$ cat src/rtl/stream_demux.sv
// Registered 1-to-N stream demultiplexer with one-entry holding register per channel.
// Optional broadcast input enabled by defining STREAM_DEMUX_BCAST_EN.
module stream_demux #(
  parameter int WIDTH = 4,
  parameter int CHANNELS = 4,
  localparam int SEL_W = $clog2(CHANNELS)
) (
  input  logic                      clk,
  input  logic                      rst_n,
  input  logic [WIDTH-1:0]          in_data,
  input  logic [SEL_W-1:0]          in_sel,
  input  logic                      in_valid,
  output logic                      in_ready,
`ifdef STREAM_DEMUX_BCAST_EN
  input  logic                      in_bcast,
`endif
  output logic [CHANNELS*WIDTH-1:0] out_data,
  output logic [CHANNELS-1:0]       out_valid,
  input  logic [CHANNELS-1:0]       out_ready,
  output logic                      bad_sel,
  input  logic                      clr_err
);

  logic [WIDTH-1:0]    data_p0 [CHANNELS];
  logic [CHANNELS-1:0] vld_p0;
  logic [CHANNELS-1:0] slot_free;
  logic [CHANNELS-1:0] load;
  logic                sel_ok;
  logic                sel_free;
  logic                accept;
  logic                bcast;

`ifdef STREAM_DEMUX_BCAST_EN
  assign bcast = in_bcast;
`else
  assign bcast = 1'b0;
`endif

  // A slot can take a word if empty or being drained in this same cycle.
  assign slot_free = ~vld_p0 | out_ready;

  always_comb begin
    sel_ok   = 32'(in_sel) < 32'(CHANNELS);
    sel_free = 1'b0;
    for (int i = 0; i < CHANNELS; i++) begin
      if (32'(in_sel) == 32'(i)) sel_free = slot_free[i];
    end
  end

  // Out-of-range selects are always accepted so the producer is never wedged.
  assign in_ready = bcast ? &slot_free : (~sel_ok | sel_free);
  assign accept   = in_valid & in_ready;

  always_comb begin
    load = '0;
    for (int i = 0; i < CHANNELS; i++) begin
      load[i] = accept & (bcast | (sel_ok & (32'(in_sel) == 32'(i))));
    end
  end

  // Stage p0: holding registers; a refill takes priority over a drain.
  always_ff @(posedge clk or negedge rst_n) begin
    if (!rst_n) begin
      vld_p0 <= '0;
      for (int i = 0; i < CHANNELS; i++) data_p0[i] <= '0;
    end else begin
      for (int i = 0; i < CHANNELS; i++) begin
        if (load[i]) begin
          data_p0[i] <= in_data;
          vld_p0[i]  <= 1'b1;
        end else if (vld_p0[i] && out_ready[i]) begin
          data_p0[i] <= '0;
          vld_p0[i]  <= 1'b0;
        end
      end
    end
  end

  always_ff @(posedge clk or negedge rst_n) begin
    if (!rst_n) begin
      bad_sel <= 1'b0;
    end else if (accept && !bcast && !sel_ok) begin
      bad_sel <= 1'b1;
    end else if (clr_err) begin
      bad_sel <= 1'b0;
    end
  end

  for (genvar g = 0; g < CHANNELS; g++) begin : g_out
    assign out_data[g*WIDTH +: WIDTH] = data_p0[g];
  end

  assign out_valid = vld_p0;

endmodule

$ cat config.mk
export PLATFORM = ihp-sg13g2
export DESIGN_NAME = stream_demux
export DESIGN_NICKNAME = d
export VERILOG_FILES = /design/src/rtl/stream_demux.sv
export SDC_FILE = /design/constraint.sdc
export NUM_CORES = 1
export LEC_CHECK = 0
export ABC_CLOCK_PERIOD_IN_PS = 2150
export BUFFER_PORTS_ARGS = -buffer_cell sg13g2_buf_4
export CORE_AREA = 20 20 83 86
export CTS_CLUSTER_SIZE = 5
export DETAILED_ROUTE_END_ITERATION = 8
export DIE_AREA = 0 0 103 106
export HOLD_SLACK_MARGIN = 0.05
export PLACE_DENSITY = 0.81
export SYNTH_ARGS = -nofsm -noshare
export SYNTH_HDL_FRONTEND = slang
export SYNTH_SLANG_ARGS = --single-unit
export TNS_END_PERCENT = 10
$ cat constraint.sdc
create_clock -name clk -period 2.15 [get_ports clk]
set_input_delay 0.215 -clock clk [delete_from_list [all_inputs] [get_ports clk]]
set_output_delay 0.215 -clock clk [all_outputs]
set_load 0.005 [all_outputs]
==> out/metrics.yaml, run 1 <==
worst_hold_path_type: "input pin to asynchronous set/reset pin"
worstSetupEndpointType: "output pin"
synth.top_cell.area_share_pct: 47.5
route.final.wire_length_um: 4280
final.fill_count: 192
max_fanout_violation_count: 0
tritoncts: "built"
synthTopCellsByArea: "dfrbpq_1, nand4_1, o21ai_1"
area.growth.synth_to_final_pct: 24.8
final_max_slew_viol_count: 0
ys_warn_count: 1
grt_pass1_wl_um: 6800
die_height_um: 106
hold_violations: 0
clkSinkCount: 20
netlist_top_cells_count: "dfrbpq_1, nand4_1, o21ai_1"
synth_area_um2: 2060
min_period_ns: 1.10
largest_net_degree_at_the_start_of_global_routing: 9
reg2reg_launch_point: "out_valid[3]"
worst_skew_pair.late_latency_ns: 0.19
worstPathArrival_ns: 0.88
post_detailed_route_via_to_cell_ratio: 6.65
startpoint: "out_valid[1]"
multi_input_comb_area_um2: 953
timing_worst_setup_path_type: "flop to output pin"
violation_count_after_the_first_detailed_routing_iteration: 62
cts_repair_resize_count: 0
h-tree-depth: 2
synth_sequential_area_ratio_pct: 47.5
final_layout_size_suffix_gt1_share_pct: 23.6
final_area_um2: 2570
numCtsBuffers: 5
critical_path.max_fanout: 7
floorplan.rows: 16
postSynthNetCount: 137
max_slew.worst_pin.slew_ns: 0.233
clock_path_buffers: 2
detailed_place_hpwl_um: 3600
drcViolationCount: 0
vias: 1097
clk_pin_slew_ns: 0.06
routedWlPerCell_um: 25.9
max_cap_violations: 0
min_period_over_period_pct: 51.1
setup_viol_count_final: 0
grt_antenna_before_repair: 0
ys_seq_elements: 20
upper_clock_frequency_limit_ghz: 0.909
timing.critical_path.from_type: "flop"
tap-cell-count: 0
setup_tns_ns: 0
final_core_util_pct: 68.2
clk_root_buffer_cell: "buf_2"
totalPowerFinal_uw: 918
pwr_density_cell_nw_per_um2: 356
post_synth_num_cell_types: 21
cp_data_required_time_ns: 1.93
postCtsHoldBufs: 0
syn_avg_cell_area_um2: 16.8
finalClockSkew_ns: 0.00242
gr-usage-all-layers_pct: 5.82
gate_count_of_the_mapped_netlist: 123
number_of_setup_buffers_added_after_cts: 0
gp_routability_congestion: 0.560
max-vdd-ir-drop_v: 0.00206
chip_width_um: 103
dpl_cell_area_um2: 2530
postLayoutSetupSlackWorst_ns: 1.05
grt_setup_unrepaired: "false"
drt_first_pass_iters: 4
layout_nets: 181
core-area_um2: 3770
detailedPlace.worstSlack_ns: 1.07
timing.slew.headroom_pct: 90.7
antenna_left: 0
die_area_um2: 10900
seqCellArea_um2: 980
insertedDiodeCount: 0
number_of_global_route_vias_before_repair: 1052
grt.overflow.total: 0
yosysTopAreaCell: "dfrbpq_1"
status: "finished clean"
initial_core_util_pct: 54.7
leakagePower_nw: 91.0
synth_most_common_cell: "dfrbpq_1"
postSynth.topFlopCell: "dfrbpq_1"
io-pin-count: 36
port_buffers: 33
==> registers in the layout, indices dropped and copies added, names as in the netlist <==
register and count:
out_data 16, out_valid 4
==> final timing paths <==
check	slack (ns)	depth (start not counted)	end
max	1.05	3	in_ready
min	0.22	1	out_data[7]
max in group asynchronous	1.63	2	out_data[2]
max reg2reg	1.39	3	out_data[14]
min reg2reg	0.31	2	out_data[10]
min in group clk	0.22	3	out_valid[1]
==> logic make-up after synthesis <==
group / synth area share (%)
AOI/OAI and AO/OA: 13.8
buffers and inverters: 5.98
and+or+nand+nor: 27.0
other: 0.352
muxes: 5.37
DFF: 47.5
==> where the power goes <==
| group | switching (mW) | internal [mW] | total (mW) |
|---|---|---|---|
| Sequential | 0.0330 | 0.580 | 0.613 |
| Clock | 0.0728 | 0.0462 | 0.119 |
| Combinational | 0.0711 | 0.115 | 0.186 |
==> layer usage <==
metal,global-route usage [%],wire length [um],vias to the layer above
Metal1,-,-,556
Metal2,15.8,2210,493
Metal3,8.36,1860,48
Metal4,0.276,203,0
Metal5,0,0,-
==> worst max-delay path, cell delays in order, from the launching register on <==
cell and delay, ns:
dfrbpq_1 0.27, nand2b_1 0.12, mux4_1 0.22, buf_4 0.08
==> area by class of cell <==
cell class / instances / area share, %
Inverter: 7 / 1.48
Clock buffer: 5 / 1.76
Timing Repair Buffer: 43 / 21.4
Sequential cell: 20 / 38.1
Tie cell: 1 / 0.282
Multi-Input combinational cell: 89 / 37.0
==> cell usage in the layout, fill, tap and decap left out, types with 2 or more instances in the layout <==
cell,Yosys,final
inv_1,7,7
mux2_1,4,4
nand4_1,18,18
nand2_1,12,12
nand3b_1,6,6
a22oi_1,4,4
buf_1,2,10
nand3_1,2,2
nand2b_1,5,5
nor2b_1,7,7
o21ai_1,16,16
and4_1,4,4
dfrbpq_1,20,20
buf_4,1,33
a21oi_1,5,5
a21o_1,4,4
buf_2,1,5
==> through the flow <==
stage / cells / hold WS, ns
after floorplan: 123 / 0.284
after global placement: 160 / 0.294
after detailed placement: 160 / 0.298
after CTS: 165 / 0.215
after global routing: 165 / 0.202
final: 165 / 0.219
Power figures use the tool's default switching activity.
==> run 2, diff against run 1 <==
ABC_CLOCK_PERIOD_IN_PS = 1000   (was 2150)
CORE_AREA = default   (was 20 20 83 86)
CORE_MARGIN = 20   (was default)
CORE_UTILIZATION = 47   (was default)
DIE_AREA = default   (was 0 0 103 106)
PLACE_DENSITY = 0.76   (was 0.81)
clock period = 1 ns   (was 2.15 ns; I/O delays follow)
==> out/metrics.yaml, run 2 (synthesized netlist as in run 1, its figures left out) <==
clk_root_buffer_cell: "buf_2"
final_layout_size_suffix_gt1_share_pct: 25.3  # +1.7 points
routed-wl-metal3_um: 2020  # +8.2%
gr-usage-all-layers_pct: 6.00  # +0.18 points
clkSinkCount: 20  # unchanged
routedWlPerCell_um: 26.6  # +2.8%
drt_first_pass_iters: 4  # unchanged
totalPowerFinal_mw: 2.00  # +120%
finalClockSkew_ns: 0.00724  # +0.00482 ns
routedLengthmetal2_um: 2370  # +7.3%
setup_tns_ns: 0  # unchanged
area.growth.synth_to_final_pct: 27.1
cp_data_required_time_ns: 0.90  # -1.03 ns
violation_count_after_the_first_detailed_routing_iteration: 126  # +100%
worst_skew_pair.late_latency_ns: 0.20  # about the same
hold_violations: 0  # unchanged
antenna_left: 0  # unchanged
status: "finished clean"
postCtsHoldBufs: 0  # unchanged
upper_clock_frequency_limit_ghz: 1.09
stdcell_count: 170  # +3.0%
worstSetupEndpointType: "output pin"
timing_worst_setup_path_type: "flop to output pin"
initial_core_util_pct: 51.9  # -2.8 points
max_slew.worst_pin.slew_ns: 0.251  # +0.0176 ns
port_buffers: 33  # unchanged
tritoncts: "built"
post_detailed_route_via_to_cell_ratio: 6.59  # -0.91%
dpl_cell_area_um2: 2540  # +0.57%
worstPathArrival_ns: 0.82  # -0.06 ns
gp_routability_congestion: 0.561  # +0.14%
core-area_um2: 3980  # +5.4%
route.final.wire_length_um: 4530  # +6.0%
pwr_density_cell_nw_per_um2: 763  # +110%
grt_setup_unrepaired: "false"
timing.critical_path.from_type: "flop"
grt_antenna_before_repair: 0  # unchanged
leakagePower_nw: 102  # +12%
setup_viol_count_final: 0  # unchanged
layout_nets: 186  # +2.8%
timing.slew.headroom_pct: 90.0  # -0.70 points
largest_register_ff_count: 16  # unchanged
final_common_cell: "buf_4"
fin_hold_ws_ns: 0.100  # -0.118 ns
die_height_um: 106  # +0.24%
dr_wl_metal4_um: 144  # -29%
detailed_place_hpwl_um: 3610  # +0.48%
min_period_ns: 0.918
insertedDiodeCount: 0  # unchanged
clock_path_buffers: 2  # unchanged
drcViolationCount: 0  # unchanged
min_period_over_period_pct: 91.8
final_area_um2: 2620  # +1.8%
chip_width_um: 106  # +3.2%
grt.overflow.total: 0  # unchanged
io-pin-count: 36  # unchanged
critical_path.max_fanout: 7  # unchanged
grt_pass1_wl_um: 7330  # +7.7%
layout_common_cells: "buf_4, nand4_1, dfrbpq_1, o21ai_1, buf_1"
tap-cell-count: 0  # unchanged
worst_hold_path_type: "input pin to asynchronous set/reset pin"
floorplan.rows: 16  # unchanged
place.detailed.instances: 162  # +1.3%
number_of_global_route_vias_before_repair: 1146  # +8.9%
die_area_um2: 11300  # +3.4%
clk_pin_slew_ns: 0.06  # about the same
h-tree-depth: 2  # unchanged
vias: 1120  # +2.1%
max_fanout_violation_count: 0  # unchanged
max_cap_violations: 0  # unchanged
final_max_slew_viol_count: 0  # unchanged
max-vdd-ir-drop_v: 0.00854  # +310%
numCtsBuffers: 5  # unchanged
largest_net_degree_at_the_start_of_global_routing: 9  # unchanged
-- run 2: cell count changes in the layout (fill, tap and decap cells not counted) --
cell | before | now
buf_1 | 10 | 15
dfrbpq_1 | 20 | 17
dfrbpq_2 | 0 | 3
nand2b_1 | 5 | 4
nand2b_2 | 0 | 1
-- run 2: area by class of cell --
cell class	instances	area [um^2]
Fill cell	204	1360
Inverter	7	38.1
Tie cell	1	7.26
Sequential cell	20	985
Clock buffer	5	45.4
Multi-Input combinational cell	89	958
Timing Repair Buffer	48	588
-- run 2: power breakdown --
part / total [mW] / internal (mW) / switching, mW
sequential: 1.32 / 1.25 / 0.0687
combinational: 0.414 / 0.251 / 0.163
clock: 0.269 / 0.0996 / 0.169
-- run 2: layer usage --
| metal | share of wire [%] | GRT usage [%] | vias to the layer above |
|---|---|---|---|
| Metal3 | 44 | 9.61 | 27 |
| Metal1 | - | - | 564 |
| Metal4 | 3.2 | 0 | 0 |
| Metal2 | 52 | 15.1 | 529 |
| Metal5 | 0 | 0 | - |
-- run 2: worst max-delay path: stages (launching register included) --
cell      delay, ns
dfrbpq_2       0.24
nand2b_1       0.09
mux4_1         0.21
buf_4          0.08
-- run 2: metrics by stage --
step                      util, %  setup slack [ns]
final                        65.9            0.0823
after global routing         65.9          0.000751
after CTS                    65.1            0.0122
after detailed placement     64.0             0.108
after global placement       64.0             0.145
after floorplan                 -             0.281
-- run 2: timing repair --
item / in CTS / in global routing
setup buffers: 0 / 3
endpoints found under the setup margin: 0 / 1
gates resized for setup: 0 / 4
-- run 2: path summary, 6_finish.rpt --
| check | cells past startpoint | slack (ns) | from | end |
|---|---|---|---|---|
| max in group asynchronous | 2 | 0.58 | rst_n | out_data[13] |
| min in group clk | 3 | 0.11 | in_data[0] | out_data[8] |
| setup reg to reg | 3 | 0.30 | out_valid[3] | out_data[15] |
| hold reg to reg | 2 | 0.32 | out_data[10] | out_data[10] |
| hold / removal | 1 | 0.10 | rst_n | out_data[5] |
| setup / recovery | 3 | 0.08 | out_valid[1] | in_ready |
==> run 3, diff against run 2 <==
ABC_AREA = 1   (was default)
CORE_UTILIZATION = 46   (was 47)
PLACE_DENSITY = 0.77   (was 0.76)
==> out/metrics.yaml, run 3 <==
h-tree-depth: 2  # unchanged
worst_skew_pair.late_latency_ns: 0.19  # about the same
yosysTopAreaCell: "dfrbpq_1"
pwr_density_cell_nw_per_um2: 797  # +4.4%
routed-wl-metal3_um: 1590  # -21%
drcViolationCount: 0  # unchanged
area.growth.synth_to_final_pct: 30.7
grt_setup_unrepaired: "true"
final_core_util_pct: 67.2  # +1.3 points
syn_avg_cell_area_um2: 16.4  # -2.3%
synth_area_um2: 1830  # -11%
post_detailed_route_via_to_cell_ratio: 5.95  # -9.6%
min_period_ns: 1.00  # +0.0839 ns
initial_core_util_pct: 51.5  # -0.42 points
clk_pin_slew_ns: 0.07  # about the same
multi_input_comb_area_um2: 700  # -27%
max_fanout_violation_count: 0  # unchanged
layout_common_cells: "buf_4, nand2_1, nand3_1, nand4_1, dfrbpq_1"
setup_tns_ns: -0.00159  # -0.00159 ns
synth_sequential_area_ratio_pct: 53.4  # +5.9 points
tap-cell-count: 0  # unchanged
leakagePower_nw: 89.2  # -12%
ys_seq_elements: 20  # unchanged
violated_checks: "negative setup slack"
worstSetupEndpointType: "flop"
min_period_over_period_pct: 100  # +8.4 points
final_max_slew_viol_count: 0  # unchanged
post_synth_num_cell_types: 14  # -33%
clockPowerShare_pct: 14.0  # +0.5 points
clock_path_buffers: 2  # unchanged
power.sequential.fraction_pct: 67.4  # +1.6 points
final.fill_count: 185  # -9.3%
vias: 923  # -18%
timing.critical_path.from_type: "flop"
io-pin-count: 36  # unchanged
synth.top_cell.area_share_pct: 53.4  # +5.9 points
hold_violations: 0  # unchanged
port_buffers: 33  # unchanged
ys_warn_count: 1  # unchanged
max-vdd-ir-drop_v: 0.00639  # -25%
postSynth.topFlopCell: "dfrbpq_1"
startpoint: "out_valid[0]"
die_height_um: 103  # -2.9%
clk_root_buffer_cell: "buf_2"
routedWlPerCell_um: 24.7  # -7.3%
numCtsBuffers: 5  # unchanged
largest_register_ff_count: 16  # unchanged
grt_pass1_wl_um: 6170  # -16%
worstPathArrival_ns: 1.07  # +0.25 ns
violation_count_after_the_first_detailed_routing_iteration: 57  # -55%
worst_hold_startpoint: "in_data[2]"
grt.overflow.total: 0  # unchanged
totalPowerFinal_mw: 1.91  # -4.5%
timing_worst_setup_path_type: "flop to flop"
max_slew.worst_pin.slew_ns: 0.214  # -0.0371 ns
grt_antenna_before_repair: 0  # unchanged
die_area_um2: 10600  # -5.8%
setup_viol_count_final: 1  # +1
postLayoutSetupSlackWorst_ns: -0.00159  # -0.0839 ns
worst_hold_path_type: "input pin to flop"
synthTopCellsByArea: "dfrbpq_1, nand3_1, nand4_1"
netlist_top_cells_count: "dfrbpq_1, nand2_1, nand3_1"
routedLengthmetal2_um: 2090  # -12%
clkSinkCount: 20  # unchanged
p_int_mw: 1.55  # -3.2%
antenna_left: 0  # unchanged
postSynthNetCount: 126  # -8.0%
sw_frac_of_total_pct: 18.9  # -1.1 points
route.final.wire_length_um: 3830  # -15%
reg2reg_launch_point: "out_valid[0]"
dr_wl_metal4_um: 141  # -2.1%
detailed_place_hpwl_um: 3140  # -13%
critical_path.max_fanout: 6  # -1
floorplan.rows: 15  # -1
drt_first_pass_iters: 4  # unchanged
final_layout_size_suffix_gt1_share_pct: 41.9  # +17 points
number_of_global_route_vias_before_repair: 942  # -18%
largest_net_degree_at_the_start_of_global_routing: 9  # unchanged
gate_count_of_the_mapped_netlist: 112  # -8.9%
finalClockSkew_ns: 0.0110  # +0.00372 ns
max_cap_violations: 0  # unchanged
cp_data_required_time_ns: 1.07  # +0.17 ns
p_switching_uw: 362  # -9.8%
gp_routability_congestion: 0.505  # -10%
tritoncts: "built"
core-area_um2: 3570  # -10%
insertedDiodeCount: 0  # unchanged
detailedPlace.worstSlack_ns: 0.00977  # -0.0983 ns
timing.slew.headroom_pct: 91.5  # +1.5 points
fin_hold_ws_ns: 0.0938  # -0.00673 ns
layout_nets: 171  # -8.1%
upper_clock_frequency_limit_ghz: 0.998  # -8.4%
status: "complete, but fails checks"
seqCellArea_um2: 987  # +0.18%
comb_power_share_pct: 18.7  # -2.0 points
gr-usage-all-layers_pct: 5.34  # -0.66 points
final_common_cell: "buf_4"
chip_width_um: 103  # -2.9%
==> run 3: kinds of logic after synthesis <==
group | Yosys count | share of synthesized area, %
AOI/OAI and AO/OA | 1 | 0.495
buffers and inverters | 16 | 8.01
other | 1 | 0.396
DFF | 20 | 53.4
and+or+nand+nor | 74 | 37.7
==> run 3: stage by stage <==
stage               cell area, um^2  instances
floorplan                      1830        112
global placement               2300        148
detailed placement             2300        148
CTS                            2380        155
global route                   2400        155
finish                         2400        155
==> run 3: layout make-up <==
cell class / instances / share of cell area (%)
multi-input cells: 75 / 29.2
flip-flops and latches: 20 / 41.2
clock buffers: 5 / 1.89
inverters: 11 / 3.18
tie cells: 1 / 0.303
repair buffers: 43 / 24.2
==> run 3: worst paths after layout <==
path	to	slack, ns	depth (start not counted)
worst max-delay path	out_data[1]	-0.002	9
worst min-delay path	out_data[2]	0.09	3
worst max register to register	out_data[1]	-0.002	9
worst min register to register	out_data[6]	0.30	2
max in group asynchronous	out_data[11]	0.60	2
min in group asynchronous	out_data[8]	0.11	1
==> run 3: layer usage <==
| layer | part of all wire (%) | track usage, % | up-vias |
|---|---|---|---|
| Metal5 | 0 | 0 | - |
| Metal4 | 3.7 | 0 | 0 |
| Metal3 | 42 | 7.83 | 23 |
| Metal2 | 55 | 14.4 | 418 |
| Metal1 | - | - | 482 |
==> run 3: power groups by stage <==
stage               sequential, mW  combinational [mW]  clock [mW]
finish                        1.29               0.356       0.266
CTS                           1.28               0.360       0.274
floorplan                     1.29               0.129           0
detailed placement            1.30               0.345           0
global route                  1.30               0.395       0.308
global placement              1.30               0.339           0
==> run 3: critical path: stages (launching register included) <==
cell and delay [ns]:
dfrbpq_2 0.22, inv_2 0.03, nor2_2 0.07, nor2_2 0.05, nor2_2 0.05, nand2_2 0.10, buf_2 0.12, nand3_1 0.09
nand3_1 0.10, nand2_1 0.05
==> run 3: timing repair <==
item	in CTS	in global routing
setup buffers	2	0
pin swaps	0	2
hold buffers	0	0
setup endpoints to repair	2	18
gates resized for setup	3	7
